`config.mk`:
```
export PLATFORM = ihp-sg13g2
export DESIGN_NAME = btb_predictor
export DESIGN_NICKNAME = d
export VERILOG_FILES = /design/src/rtl/btb_pkg.sv /design/src/rtl/btb_lru_ages.sv /design/src/rtl/btb_predictor.sv
export SDC_FILE = /design/constraint.sdc
export NUM_CORES = 1
export LEC_CHECK = 0
export BUFFER_PORTS_ARGS = -buffer_cell sg13g2_buf_2
export CAP_MARGIN = 20
export CORE_ASPECT_RATIO = 0.9
export CORE_MARGIN = 18
export CORE_UTILIZATION = 53
export CTS_BUF_LIST = sg13g2_buf_16
export DETAILED_ROUTE_END_ITERATION = 16
export MAX_ROUTING_LAYER = Metal4
export PLACE_DENSITY = 0.74
export SYNTH_ARGS = -nofsm -noshare
export SYNTH_HDL_FRONTEND = slang
export SYNTH_HIERARCHICAL = 1
export SYNTH_SLANG_ARGS = --single-unit
```
`constraint.sdc`:
```
create_clock -name clk -period 3.6 [get_ports clk]
set_input_delay 1.08 -clock clk [delete_from_list [all_inputs] [get_ports clk]]
set_output_delay 1.08 -clock clk [all_outputs]
set_load 0.02 [all_outputs]
```
`src/rtl/btb_pkg.sv`:
```
// Shared definitions for the branch target buffer: counter encodings,
// saturating counter helpers and the default sequential PC increment.
package btb_pkg;

  localparam logic [1:0] CTR_SNT = 2'b00;
  localparam logic [1:0] CTR_WNT = 2'b01;
  localparam logic [1:0] CTR_WT  = 2'b10;
  localparam logic [1:0] CTR_ST  = 2'b11;

  localparam int BTB_INSTR_BYTES = 4;

  function automatic logic [1:0] ctr_inc(input logic [1:0] c);
    return (c == CTR_ST) ? CTR_ST : c + 2'd1;
  endfunction

  function automatic logic [1:0] ctr_dec(input logic [1:0] c);
    return (c == CTR_SNT) ? CTR_SNT : c - 2'd1;
  endfunction

endpackage

```
`src/rtl/btb_lru_ages.sv`:
```
// True-LRU age vector for the BTB (age 0 = MRU) and victim selection:
// lowest-index invalid entry first, otherwise the entry holding the oldest age.
module btb_lru_ages import btb_pkg::*; #(
  parameter int ENTRIES = 4,
  localparam int IW = $clog2(ENTRIES)
) (
  input  logic               clk,
  input  logic               rst_n,
  input  logic [IW-1:0]      touch_idx,
  input  logic               touch,
  input  logic               inval,
  input  logic [ENTRIES-1:0] valid,
  output logic [IW-1:0]      victim
);

  logic [ENTRIES-1:0][IW-1:0] r_age;
  logic [ENTRIES-1:0]         w_used;
  logic [IW-1:0]              w_free_age;
  logic [IW-1:0]              w_old_age;
  logic                       w_found;

  // An invalid slot has no meaningful age; it takes the lowest age not held by
  // any valid entry, so only valid entries below that gap shift and ages stay distinct.
  always_comb begin
    w_used     = '0;
    w_free_age = '0;
    w_found    = 1'b0;
    victim     = '0;
    for (int i = 0; i < ENTRIES; i++)
      if (valid[i]) w_used[r_age[i]] = 1'b1;
    for (int a = ENTRIES - 1; a >= 0; a--)
      if (!w_used[a]) w_free_age = IW'(a);
    w_old_age = valid[touch_idx] ? r_age[touch_idx] : w_free_age;
    for (int i = 0; i < ENTRIES; i++)
      if (!w_found && !valid[i]) begin
        victim  = IW'(i);
        w_found = 1'b1;
      end
    if (!w_found)
      for (int i = 0; i < ENTRIES; i++)
        if (r_age[i] == IW'(ENTRIES - 1)) victim = IW'(i);
  end

  always_ff @(posedge clk or negedge rst_n) begin
    if (!rst_n) begin
      r_age <= '0;
    end else if (inval) begin
      r_age <= '0;
    end else if (touch) begin
      for (int i = 0; i < ENTRIES; i++) begin
        if (IW'(i) == touch_idx)
          r_age[i] <= '0;
        else if (valid[i] && (r_age[i] < w_old_age))
          r_age[i] <= r_age[i] + 1'b1;
      end
    end
  end

endmodule

```
`src/rtl/btb_predictor.sv`:
```
// Fully associative BTB with true-LRU replacement and registered prediction copy.
// Define BTB_SAT_COUNTER_EN for 2-bit saturating direction counters per entry.
module btb_predictor import btb_pkg::*; #(
  parameter int PC_W        = 32,
  parameter int ENTRIES     = 4,
  parameter int INSTR_BYTES = BTB_INSTR_BYTES
) (
  input  logic                      clk,
  input  logic                      rst_n,
  input  logic [PC_W-1:0]           pc,
  input  logic                      upd_valid,
  input  logic [PC_W-1:0]           upd_pc,
  input  logic [PC_W-1:0]           upd_target,
  input  logic                      upd_taken,
  input  logic                      flush,
  output logic [PC_W-1:0]           pred_pc,
  output logic                      pred_hit,
  output logic [PC_W-1:0]           pred_pc_q,
  output logic                      pred_taken_q,
  output logic [$clog2(ENTRIES):0]  occupancy
);

  localparam int IW = $clog2(ENTRIES);
  localparam int OW = IW + 1;
  localparam logic [PC_W-1:0] INC = PC_W'(INSTR_BYTES);

  logic [ENTRIES-1:0] r_valid;
  logic [PC_W-1:0]    r_tag    [ENTRIES];
  logic [PC_W-1:0]    r_target [ENTRIES];
`ifdef BTB_SAT_COUNTER_EN
  logic [1:0]         r_ctr    [ENTRIES];
`endif
  logic [PC_W-1:0]    r_pred_pc_q;
  logic               r_pred_taken_q;

  logic               w_hit, w_upd_hit, w_pred_taken, w_touch;
  logic [IW-1:0]      w_hit_idx, w_upd_idx, w_victim, w_touch_idx;

  always_comb begin
    w_hit     = 1'b0;
    w_hit_idx = '0;
    w_upd_hit = 1'b0;
    w_upd_idx = '0;
    occupancy = '0;
    for (int i = 0; i < ENTRIES; i++) begin
      if (r_valid[i] && (r_tag[i] == pc)) begin
        w_hit     = 1'b1;
        w_hit_idx = IW'(i);
      end
      if (r_valid[i] && (r_tag[i] == upd_pc)) begin
        w_upd_hit = 1'b1;
        w_upd_idx = IW'(i);
      end
      occupancy = occupancy + OW'(r_valid[i]);
    end
`ifdef BTB_SAT_COUNTER_EN
    w_pred_taken = w_hit && r_ctr[w_hit_idx][1];
    w_touch      = upd_valid && !flush && (w_upd_hit || upd_taken);
`else
    w_pred_taken = w_hit;
    w_touch      = upd_valid && !flush && upd_taken;
`endif
    w_touch_idx = w_upd_hit ? w_upd_idx : w_victim;
    pred_hit    = w_hit;
    pred_pc     = w_pred_taken ? r_target[w_hit_idx] : pc + INC;
  end

  btb_lru_ages #(.ENTRIES(ENTRIES)) u_ages (
    .clk       (clk),
    .rst_n     (rst_n),
    .touch_idx (w_touch_idx),
    .touch     (w_touch),
    .inval     (flush),
    .valid     (r_valid),
    .victim    (w_victim)
  );

  always_ff @(posedge clk or negedge rst_n) begin
    if (!rst_n) begin
      r_valid <= '0;
      for (int i = 0; i < ENTRIES; i++) begin
        r_tag[i]    <= '0;
        r_target[i] <= '0;
`ifdef BTB_SAT_COUNTER_EN
        r_ctr[i]    <= CTR_SNT;
`endif
      end
    end else if (flush) begin
      r_valid <= '0;
    end else if (upd_valid) begin
      if (w_upd_hit) begin
        if (upd_taken) r_target[w_upd_idx] <= upd_target;
`ifdef BTB_SAT_COUNTER_EN
        r_ctr[w_upd_idx] <= upd_taken ? ctr_inc(r_ctr[w_upd_idx]) : ctr_dec(r_ctr[w_upd_idx]);
`else
        if (!upd_taken) r_valid[w_upd_idx] <= 1'b0;
`endif
      end else if (upd_taken) begin
        r_valid[w_victim]  <= 1'b1;
        r_tag[w_victim]    <= upd_pc;
        r_target[w_victim] <= upd_target;
`ifdef BTB_SAT_COUNTER_EN
        r_ctr[w_victim]    <= CTR_WT;
`endif
      end
    end
  end

  always_ff @(posedge clk or negedge rst_n) begin
    if (!rst_n) begin
      r_pred_pc_q    <= '0;
      r_pred_taken_q <= 1'b0;
    end else begin
      r_pred_pc_q    <= pred_pc;
      r_pred_taken_q <= w_pred_taken;
    end
  end

  assign pred_pc_q    = r_pred_pc_q;
  assign pred_taken_q = r_pred_taken_q;

endmodule
```
==> results of run 1 <==
-- worst paths after layout --
| check | cells past startpoint | from | endpoint | slack [ns] |
|---|---|---|---|---|
| max | 12 | pc[24] | pred_pc[24] | -0.25 |
| max reg2reg | 30 | r_tag[56] | pred_pc_q[22] | 0.40 |
| min | 1 | r_target[10] | r_target[10] | 0.31 |
| min in group asynchronous | 2 | rst_n | r_target[14] | 1.24 |
| max in group asynchronous | 5 | rst_n | r_tag[37] | 1.61 |
| min reg2reg | 1 | r_target[10] | r_target[10] | 0.31 |
-- critical path, cell delays in order --
cell and delay [ns]:
buf_16 0.06, xor2_1 0.15, buf_1 0.12, nor4_2 0.14, nand4_1 0.18, nor4_2 0.25
buf_8 0.16, buf_8 0.08, a221oi_1 0.04, o21ai_1 0.21, mux2_1 0.19, buf_8 0.10
-- flip-flops by register name (all words and copies together) (netlist names) --
register / count
r_tag: 128
r_target: 128
pred_pc_q: 32
u_ages/r_age: 8
r_valid: 4
pred_taken_q: 1
-- final cells by class --
cell class	count	area, sq um	area share, %
flip-flops and latches	301	14700	37.9
inverters	40	221	0.569
multi-input cells	1146	15300	39.4
clock buffers	49	2220	5.71
repair buffers	563	6390	16.4
clock inverters	1	10.9	0.0280
-- report_power, final --
part / switching (uW) / internal, uW / total (uW)
sequential: 260 / 5070 / 5330
combinational: 689 / 635 / 1320
clock: 1030 / 1980 / 3010
total: 1970 / 7680 / 9660
-- metrics by stage --
stage / power (uW) / cells
4_1_cts: 9560 / 2070
2_1_floorplan: 6070 / 1640
5_1_grt: 9860 / 2100
3_3_place_gp: 6490 / 1964
6_report: 9660 / 2100
3_5_place_dp: 6530 / 1964
-- cells in the final DEF (no fill, tap or decap), types with 29 or more instances in the layout --
cell / instances
a221oi_1: 30
nor4_1: 39
nand3_1: 42
nand4_1: 76
buf_16: 64
buf_2: 171
buf_8: 74
xnor2_1: 143
inv_1: 38
buf_4: 29
nand2b_1: 43
xor2_1: 124
and2_1: 36
nand2_1: 63
mux2_1: 279
o21ai_1: 83
buf_1: 274
dfrbpq_1: 301
-- routing by layer --
layer   global-route usage, %  up-vias  routed length, um  part of all wire, %
Metal1                      -     6934                  -                    -
Metal2                   30.3     7209              38700                   46
Metal3                   22.4      817              39500                   47
Metal4                  0.529        0               5360                  6.4
Metal5                      -        -                  0                    0
-- logic make-up after synthesis --
| kind of cell | count (synthesis) | synth area share (%) |
|---|---|---|
| mux | 284 | 15.9 |
| compound gates | 152 | 4.94 |
| xor+xnor | 267 | 11.8 |
| flops | 301 | 44.9 |
| simple gates | 443 | 13.3 |
| buf+inv | 193 | 9.24 |
-- cell usage after synthesis (all sizes together) --
cell type	number
mux4	3
or3	3
and4	6
nand3	42
xnor2	143
or4	9
a221oi	30
a22oi	12
and3	9
buf	153
nor2b	10
dfrbpq	301
xor2	124
a21oi	11
nor2	30
or2	12
mux2	281
nor4	60
nor3	38
nand2b	43
inv	40
nand3b	2
a21o	16
and2	36
nand2	67
nand4	76
o21ai	83
-- timing repair --
action | 4_1_cts | 5_1_grt
hold buffers | 0 | 0
setup endpoints to repair | 33 | 34
setup buffers | 58 | 39
endpoints found under the hold margin | 0 | 0
pin swaps | 74 | 46
gates resized for setup | 112 | 56
==> impl_metrics.py, run 1 <==
metrics = {
    "clock_network": {
        "path_clk_slew_ns": 0.02,
        "cts_tree": "built",
        "cts-root-buf": "buf_16",
        "insertion_delay_ns": 0.28,
        "clockBufferDepth": 3,
        "numCtsBuffers": 47,
        "htreeDepth": 3,
        "clkSinkCount": 301,
    },
    "routing": {
        "route.vias.total": 14960,
        "drt_wl_total_um": 83600,
        "wl_per_cell_um": 39.8,
        "first_iter_violations": 1396,
        "drtAntennaViolNets": 0,
        "drc": 0,
        "drt_first_pass_iters": 5,
        "via_per_inst": 7.12,
    },
    "timing": {
        "finalCriticalPeriod_ns": 3.85,
        "fin_setup_tns_ns": -5.55,
        "rsz0062_at_grt": "true",
        "clock_skew_ns": 0.00945,
        "relSlewSlack_pct": 77.8,
        "whs_ns": 0.313,
        "clock.fmax_mhz": 260,
        "worstMarginPinSlew_ns": 0.556,
        "timing.final.ws_setup_ns": -0.246,
        "drv_fanout": 0,
        "finalSetupViolations": 35,
        "fin_crit_sh_pct": 107,
        "finalHoldViolCount": 0,
        "drv_slew": 0,
    },
    "place": {
        "place.gp.congestion": 0.790,
        "portBuffers": 169,
        "preCtsSetupSlack_ns": -0.446,
        "place.detailed.hpwl_um": 64700,
        "postPlaceCellArea_sq_um": 34600,
    },
    "status": {
        "violations": "setup timing",
        "status": "finished, violations left",
    },
    "flow_run": {
        "drv_cap": 0,
    },
    "grt": {
        "grt_overflow": 0,
        "grt_start_max_net_pins": 9,
        "grt_pass1_vias": 15234,
        "gr-usage-all-layers_pct": 18.1,
        "antenna_found_initial": 0,
        "grt_pass1_wl_um": 120000,
    },
    "critical_path": {
        "cp-start-kind": "input pin",
        "path_class": "in -> out",
        "required_ns": 2.52,
        "crit_fanout": 7,
        "endpoint_kind": "output port",
        "crit_arrival_ns": 2.77,
    },
    "cells_and_area": {
        "nFillCells": 2822,
        "fin_nets": 2200,
        "antenna_cells": 0,
        "synthToLayoutAreaGrowth_pct": 18.4,
        "final_util_pct": 63.3,
        "drive_above_1_share_pct": 18.8,
        "fin_area_sq_um": 38900,
    },
    "floorplan": {
        "num_rows": 62,
        "io_pins": 170,
        "die_x_um": 298,
        "core_area_sq_um": 61400,
        "die_area_sq_um": 81200,
        "die_h_um": 272,
        "n_tap_cell": 0,
        "start_util_pct": 53.5,
    },
    "worst_hold_path": {
        "min_path_type": "reg -> reg",
    },
    "synthesis": {
        "postSynthAreaPerCell_sq_um": 20.0,
        "ys_ff_latch": 301,
        "yosys.area.top_type": "dfrbpq_1",
        "synth_top_cells_by_area": "dfrbpq_1, mux2_1, xnor2_1",
        "syn_inst": 1640,
        "synth_area_sq_um": 32900,
        "syn-num-nets": 1741,
        "synth_top_area_share_pct": 44.9,
        "yosysWarningCount": 4,
        "seq_area_frac_synth_pct": 44.9,
        "synth_cell_type_count": 38,
    },
    "power_and_ir_drop": {
        "vdd_drop_max_v": 0.00507,
        "power_density_nw_per_um2": 248,
        "cellLeakagePower_uw": 1.74,
    },
}
Note: power is estimated with default switching activity, not from simulation.
==> inputs of run 2 (changes only) <==
--- a/config.mk
+++ b/config.mk
@@ -5,6 +5,7 @@
 export SDC_FILE = /design/constraint.sdc
 export NUM_CORES = 1
 export LEC_CHECK = 0
+export ABC_CLOCK_PERIOD_IN_PS = 3600
 export BUFFER_PORTS_ARGS = -buffer_cell sg13g2_buf_2
 export CAP_MARGIN = 20
 export CORE_ASPECT_RATIO = 0.9
@@ -14,6 +15,7 @@
 export DETAILED_ROUTE_END_ITERATION = 16
 export MAX_ROUTING_LAYER = Metal4
 export PLACE_DENSITY = 0.74
+export SETUP_SLACK_MARGIN = 0.02
 export SYNTH_ARGS = -nofsm -noshare
 export SYNTH_HDL_FRONTEND = slang
 export SYNTH_HIERARCHICAL = 1
==> run 2 against run 1 <==
Net effect:
- combinational power is essentially flat
- the flow still finishes with violations (setup timing)
- non-clock buffer count is 2 lower
- hold slack about the same
- setup slack worse by 0.0084 ns
==> impl_metrics.py, run 2 (same netlist as run 1, synthesis figures left out) <==
metrics = {
    "clock_network": {
        "numCtsBuffers": 47,
        "insertion_delay_ns": 0.28,
        "path_clk_slew_ns": 0.02,
        "cts-root-buf": "buf_16",
        "cts_tree": "built",
        "clockBufferDepth": 3,
        "htreeDepth": 3,
        "clkSinkCount": 301,
        "hold_buffers": 0,
    },
    "flow_run": {
        "drv_cap": 0,
    },
    "timing": {
        "whs_ns": 0.313,
        "relSlewSlack_pct": 78.1,
        "finalCriticalPeriod_ns": 3.85,
        "fin_setup_tns_ns": -5.45,
        "drv_slew": 0,
        "clock_skew_ns": 0.0105,
        "worstMarginPinSlew_ns": 0.548,
        "finalHoldViolCount": 0,
        "timing.final.ws_setup_ns": -0.255,
        "rsz0062_at_grt": "true",
        "fin_crit_sh_pct": 107,
        "clock.fmax_mhz": 259,
        "drv_fanout": 0,
        "finalSetupViolations": 35,
    },
    "cells_and_area": {
        "layout_common_cells": "dfrbpq_1, mux2_1, buf_1",
        "fin_nets": 2198,
        "drive_above_1_share_pct": 18.5,
        "final_common_cell": "dfrbpq_1",
        "final_cell_count_no_fill": 2098,
        "fin_area_sq_um": 38900,
        "synthToLayoutAreaGrowth_pct": 18.3,
        "antenna_cells": 0,
        "nFillCells": 2827,
    },
    "floorplan": {
        "core_area_sq_um": 61400,
        "die_area_sq_um": 81200,
        "num_rows": 62,
        "die_x_um": 298,
        "die_h_um": 272,
        "n_tap_cell": 0,
        "io_pins": 170,
        "start_util_pct": 53.5,
    },
    "place": {
        "dp_cells": 1964,
        "place.gp.congestion": 0.790,
        "portBuffers": 169,
        "place.detailed.hpwl_um": 64700,
        "postPlaceCellArea_sq_um": 34600,
    },
    "power_and_ir_drop": {
        "vdd_drop_max_v": 0.00507,
        "power_density_nw_per_um2": 249,
        "cellLeakagePower_uw": 1.74,
        "p_total_uw": 9660,
    },
    "routing": {
        "drtAntennaViolNets": 0,
        "wl_per_cell_um": 39.7,
        "drt_first_pass_iters": 5,
        "drc": 0,
        "first_iter_violations": 1327,
        "route.vias.total": 14970,
        "drt_wl_total_um": 83300,
        "via_per_inst": 7.14,
    },
    "critical_path": {
        "endpoint_kind": "output port",
        "crit_fanout": 7,
        "crit_arrival_ns": 2.77,
        "required_ns": 2.52,
        "cp-start-kind": "input pin",
        "path_class": "in -> out",
    },
    "grt": {
        "grt_overflow": 0,
        "gr-usage-all-layers_pct": 18.1,
        "grt_pass1_vias": 15234,
        "grt_start_max_net_pins": 9,
        "grt_pass1_wl_um": 120000,
        "antenna_found_initial": 0,
    },
    "status": {
        "violations": "setup timing",
        "status": "finished, violations left",
    },
    "worst_hold_path": {
        "min_path_type": "reg -> reg",
    },
}
-- run 2: final cells by class --
class	instances	area, sq um	area share, %
Clock buffer	49	2220	5.72
Clock inverter	1	10.9	0.0280
Inverter	40	220	0.565
Multi-Input combinational cell	1146	15300	39.4
Sequential cell	301	14700	37.9
Timing Repair Buffer	561	6360	16.4
-- run 2: worst max-delay path, stage by stage --
cell and delay (ns):
buf_16 0.06, xor2_1 0.15, buf_1 0.12, nor4_2 0.14, nand4_1 0.18, nor4_2 0.27, buf_8 0.16, buf_8 0.08
a221oi_1 0.04, o21ai_1 0.21, mux2_1 0.19, buf_8 0.10
-- run 2: final timing paths --
check	startpoint	endpoint	slack, ns	cells after the start
setup / recovery	pc[24]	pred_pc[24]	-0.25	12
hold / removal	r_target[10]	r_target[10]	0.31	1
setup reg to reg	r_tag[56]	pred_pc_q[22]	0.38	30
hold reg to reg	r_target[10]	r_target[10]	0.31	1
max in group asynchronous	rst_n	r_tag[37]	1.61	5
min in group asynchronous	rst_n	r_target[14]	1.24	2
-- run 2: per-stage QoR --
| step | worst slack, ns | utilization [%] |
|---|---|---|
| global route | -0.315 | 63.3 |
| CTS | -0.148 | 62.2 |
| floorplan | 0.133 | - |
| finish | -0.255 | 63.3 |
| detailed placement | -0.446 | 56.3 |
| global placement | -0.406 | 56.3 |
-- run 2: report_power, final --
| group | internal, uW | total, uW | switching, uW |
|---|---|---|---|
| sequential | 5070 | 5320 | 259 |
| combinational | 634 | 1320 | 688 |
| clock | 1980 | 3010 | 1030 |
| total | 7680 | 9660 | 1980 |
-- run 2: repair_timing --
| action | in CTS | in global routing |
|---|---|---|
| setup buffers | 58 | 36 |
| setup endpoints to repair | 33 | 34 |
| resized for setup | 112 | 47 |
| pin swaps | 74 | 44 |
-- run 2: routing by layer --
metal   routed length, um  vias up  global-route usage (%)
Metal5                  0        -                       -
Metal4               4980        0                   0.529
Metal3              39500      765                    22.4
Metal2              38800     7273                    30.3
Metal1                  -     6932                       -
==> inputs of run 3 (changes only) <==
--- a/config.mk
+++ b/config.mk
@@ -14,7 +14,7 @@
 export CTS_BUF_LIST = sg13g2_buf_16
 export DETAILED_ROUTE_END_ITERATION = 16
 export MAX_ROUTING_LAYER = Metal4
-export PLACE_DENSITY = 0.74
+export PLACE_DENSITY = 0.83
 export SETUP_SLACK_MARGIN = 0.02
 export SYNTH_ARGS = -nofsm -noshare
 export SYNTH_HDL_FRONTEND = slang
==> run 3 against run 2 <==
Net effect:
- the run still ends with setup timing unresolved
- sequential cell count unchanged
- clock power is essentially flat
- final cell count decreased by 0.76%
- sequential power is essentially flat
- combinational power up 4%
- count of clock-buffer cells in the layout is the same
- final area decreased by 0.10%
- first-iteration DRC count up 28%
- largest power group unchanged
- highest routed layer unchanged
==> impl_metrics.py, run 3 (same netlist as run 1, synthesis figures left out) <==
metrics = {
    "grt": {
        "antenna_found_initial": 0,
        "grt_overflow": 0,
        "gr-usage-all-layers_pct": 18.4,
        "grt_start_max_net_pins": 9,
        "grt_pass1_vias": 15324,
        "grt_pass1_wl_um": 123000,
    },
    "floorplan": {
        "die_x_um": 298,
        "num_rows": 62,
        "core_area_sq_um": 61400,
        "die_h_um": 272,
        "start_util_pct": 53.5,
        "die_area_sq_um": 81200,
        "io_pins": 170,
        "n_tap_cell": 0,
    },
    "routing": {
        "via_per_inst": 7.56,
        "drtAntennaViolNets": 0,
        "wl_metal4_um": 8450,
        "first_iter_violations": 1699,
        "drt_wl_total_um": 88500,
        "wl_per_cell_um": 42.5,
        "wl_metal3_um": 39300,
        "drc": 0,
        "route.vias.total": 15736,
        "wl_metal2_um": 40700,
        "drt_first_pass_iters": 7,
    },
    "power_and_ir_drop": {
        "power_density_nw_per_um2": 251,
        "pwr-share-seq_pct": 54.9,
        "swShare_pct": 20.9,
        "comb_power_share_pct": 14.1,
        "p_int_uw": 7700,
        "p_sw_uw": 2030,
        "cellLeakagePower_uw": 1.78,
        "clock_power_share_pct": 31.1,
        "vdd_drop_max_v": 0.00448,
    },
    "cells_and_area": {
        "final_cell_count_no_fill": 2082,
        "nFillCells": 2638,
        "layout_common_cells": "dfrbpq_1, mux2_1, buf_1",
        "final_common_cell": "dfrbpq_1",
        "drive_above_1_share_pct": 18.4,
        "antenna_cells": 0,
        "fin_nets": 2182,
        "synthToLayoutAreaGrowth_pct": 18.1,
    },
    "critical_path": {
        "cp-start-kind": "input pin",
        "path_cells": "buf_2 > xor2_1 > nor4_1 > nand3_1 > or4_1 > buf_8 > buf_8 > o21ai_1 > o21ai_1 > mux2_1 > buf_2",
        "path_class": "in -> out",
        "crit_buf_inv": 4,
        "crit_fanout": 7,
        "endpoint_kind": "output port",
        "crit_arrival_ns": 2.78,
        "crit_family": "simple AND/OR/NAND/NOR gates",
        "required_ns": 2.52,
        "max_stage_delay_ns": 0.32,
        "crit_slowest_cell": "or4_1",
    },
    "status": {
        "status": "finished, violations left",
        "violations": "setup timing",
    },
    "place": {
        "portBuffers": 169,
        "dp_cells": 1971,
        "place.detailed.hpwl_um": 64700,
        "place.gp.congestion": 0.778,
    },
    "timing": {
        "worstMarginPinSlew_ns": 0.718,
        "drv_fanout": 0,
        "finalCriticalPeriod_ns": 3.86,
        "fin_setup_tns_ns": -6.98,
        "timing.final.ws_setup_ns": -0.261,
        "clock_skew_ns": 0.00837,
        "rsz0062_at_grt": "true",
        "finalHoldViolCount": 0,
        "finalSetupViolations": 33,
        "relSlewSlack_pct": 71.4,
        "fin_crit_sh_pct": 107,
        "drv_slew": 0,
        "clock.fmax_mhz": 259,
    },
    "clock_network": {
        "path_clk_slew_ns": 0.02,
        "clkSinkCount": 301,
        "hold_buffers": 0,
        "cts_tree": "built",
        "cts-root-buf": "buf_16",
        "numCtsBuffers": 47,
        "clockBufferDepth": 3,
        "htreeDepth": 3,
        "insertion_delay_ns": 0.27,
    },
    "worst_hold_path": {
        "min_path_type": "reg -> reg",
    },
    "flow_run": {
        "drv_cap": 0,
    },
}
run 3: cell types whose count changed in the layout (fill, tap and decap cells not counted), moves of 3 or more:
cell,previous run,this run
nor2_1,24,28
nor2_2,6,2
nor4_1,39,42
buf_8,74,87
mux2_2,2,8
mux2_1,279,273
nor4_2,21,18
buf_2,168,158
buf_4,28,24
buf_1,276,262
run 3: stage by stage:
| stage | worst slack (ns) | hold WS (ns) | cell area, sq um | util [%] | total power, uW |
|---|---|---|---|---|---|
| 2_1_floorplan | 0.133 | 0.298 | 32900 | - | 6070 |
| 3_3_place_gp | -0.370 | 0.307 | 34500 | 56.1 | 6480 |
| 3_5_place_dp | -0.386 | 0.308 | 34500 | 56.1 | 6520 |
| 4_1_cts | -0.152 | 0.316 | 38000 | 61.9 | 9540 |
| 5_1_grt | -0.309 | 0.327 | 38800 | 63.2 | 9900 |
| 6_report | -0.261 | 0.315 | 38800 | 63.2 | 9740 |
run 3: power groups by stage:
| stage | Combinational, uW | Clock [uW] | Sequential (uW) |
|---|---|---|---|
| after floorplan | 813 | 0 | 5260 |
| after global placement | 1150 | 0 | 5330 |
| after detailed placement | 1180 | 0 | 5340 |
| after CTS | 1250 | 2970 | 5310 |
| after global routing | 1420 | 3110 | 5360 |
| final | 1370 | 3020 | 5340 |
run 3: cell type report:
| cell class | instances | area, sq um | area share, % |
|---|---|---|---|
| clock inverters | 1 | 10.9 | 0.0280 |
| clock buffers | 49 | 2220 | 5.73 |
| repair buffers | 545 | 6370 | 16.4 |
| inverters | 40 | 220 | 0.566 |
| multi-input cells | 1146 | 15300 | 39.3 |
| flip-flops and latches | 301 | 14700 | 38.0 |
run 3: what timing repair did:
item,CTS,global route
gates resized for setup,118,67
endpoints found under the hold margin,0,0
setup buffers,39,22
setup endpoints to repair,33,34
pin swaps,80,51
run 3: path summary, 6_finish.rpt:
check                      cells past startpoint  slack, ns               to    startpoint
min in group asynchronous                      1       1.11     r_target[33]         rst_n
setup reg to reg                              13       0.90  u_ages/r_age[1]     r_tag[72]
max in group asynchronous                      5       1.54     r_target[47]         rst_n
setup / recovery                              11      -0.26      pred_pc[20]        pc[15]
hold / removal                                 1       0.31     r_target[23]  r_target[23]
hold reg to reg                                1       0.31     r_target[23]  r_target[23]
run 3: layer usage:
metal | vias to the layer above | GRT usage (%) | share of wire (%)
Metal5 | - | - | 0
Metal4 | 0 | 1.08 | 9.6
Metal3 | 1263 | 21.9 | 44
Metal2 | 7571 | 31.2 | 46
Metal1 | 6902 | - | -
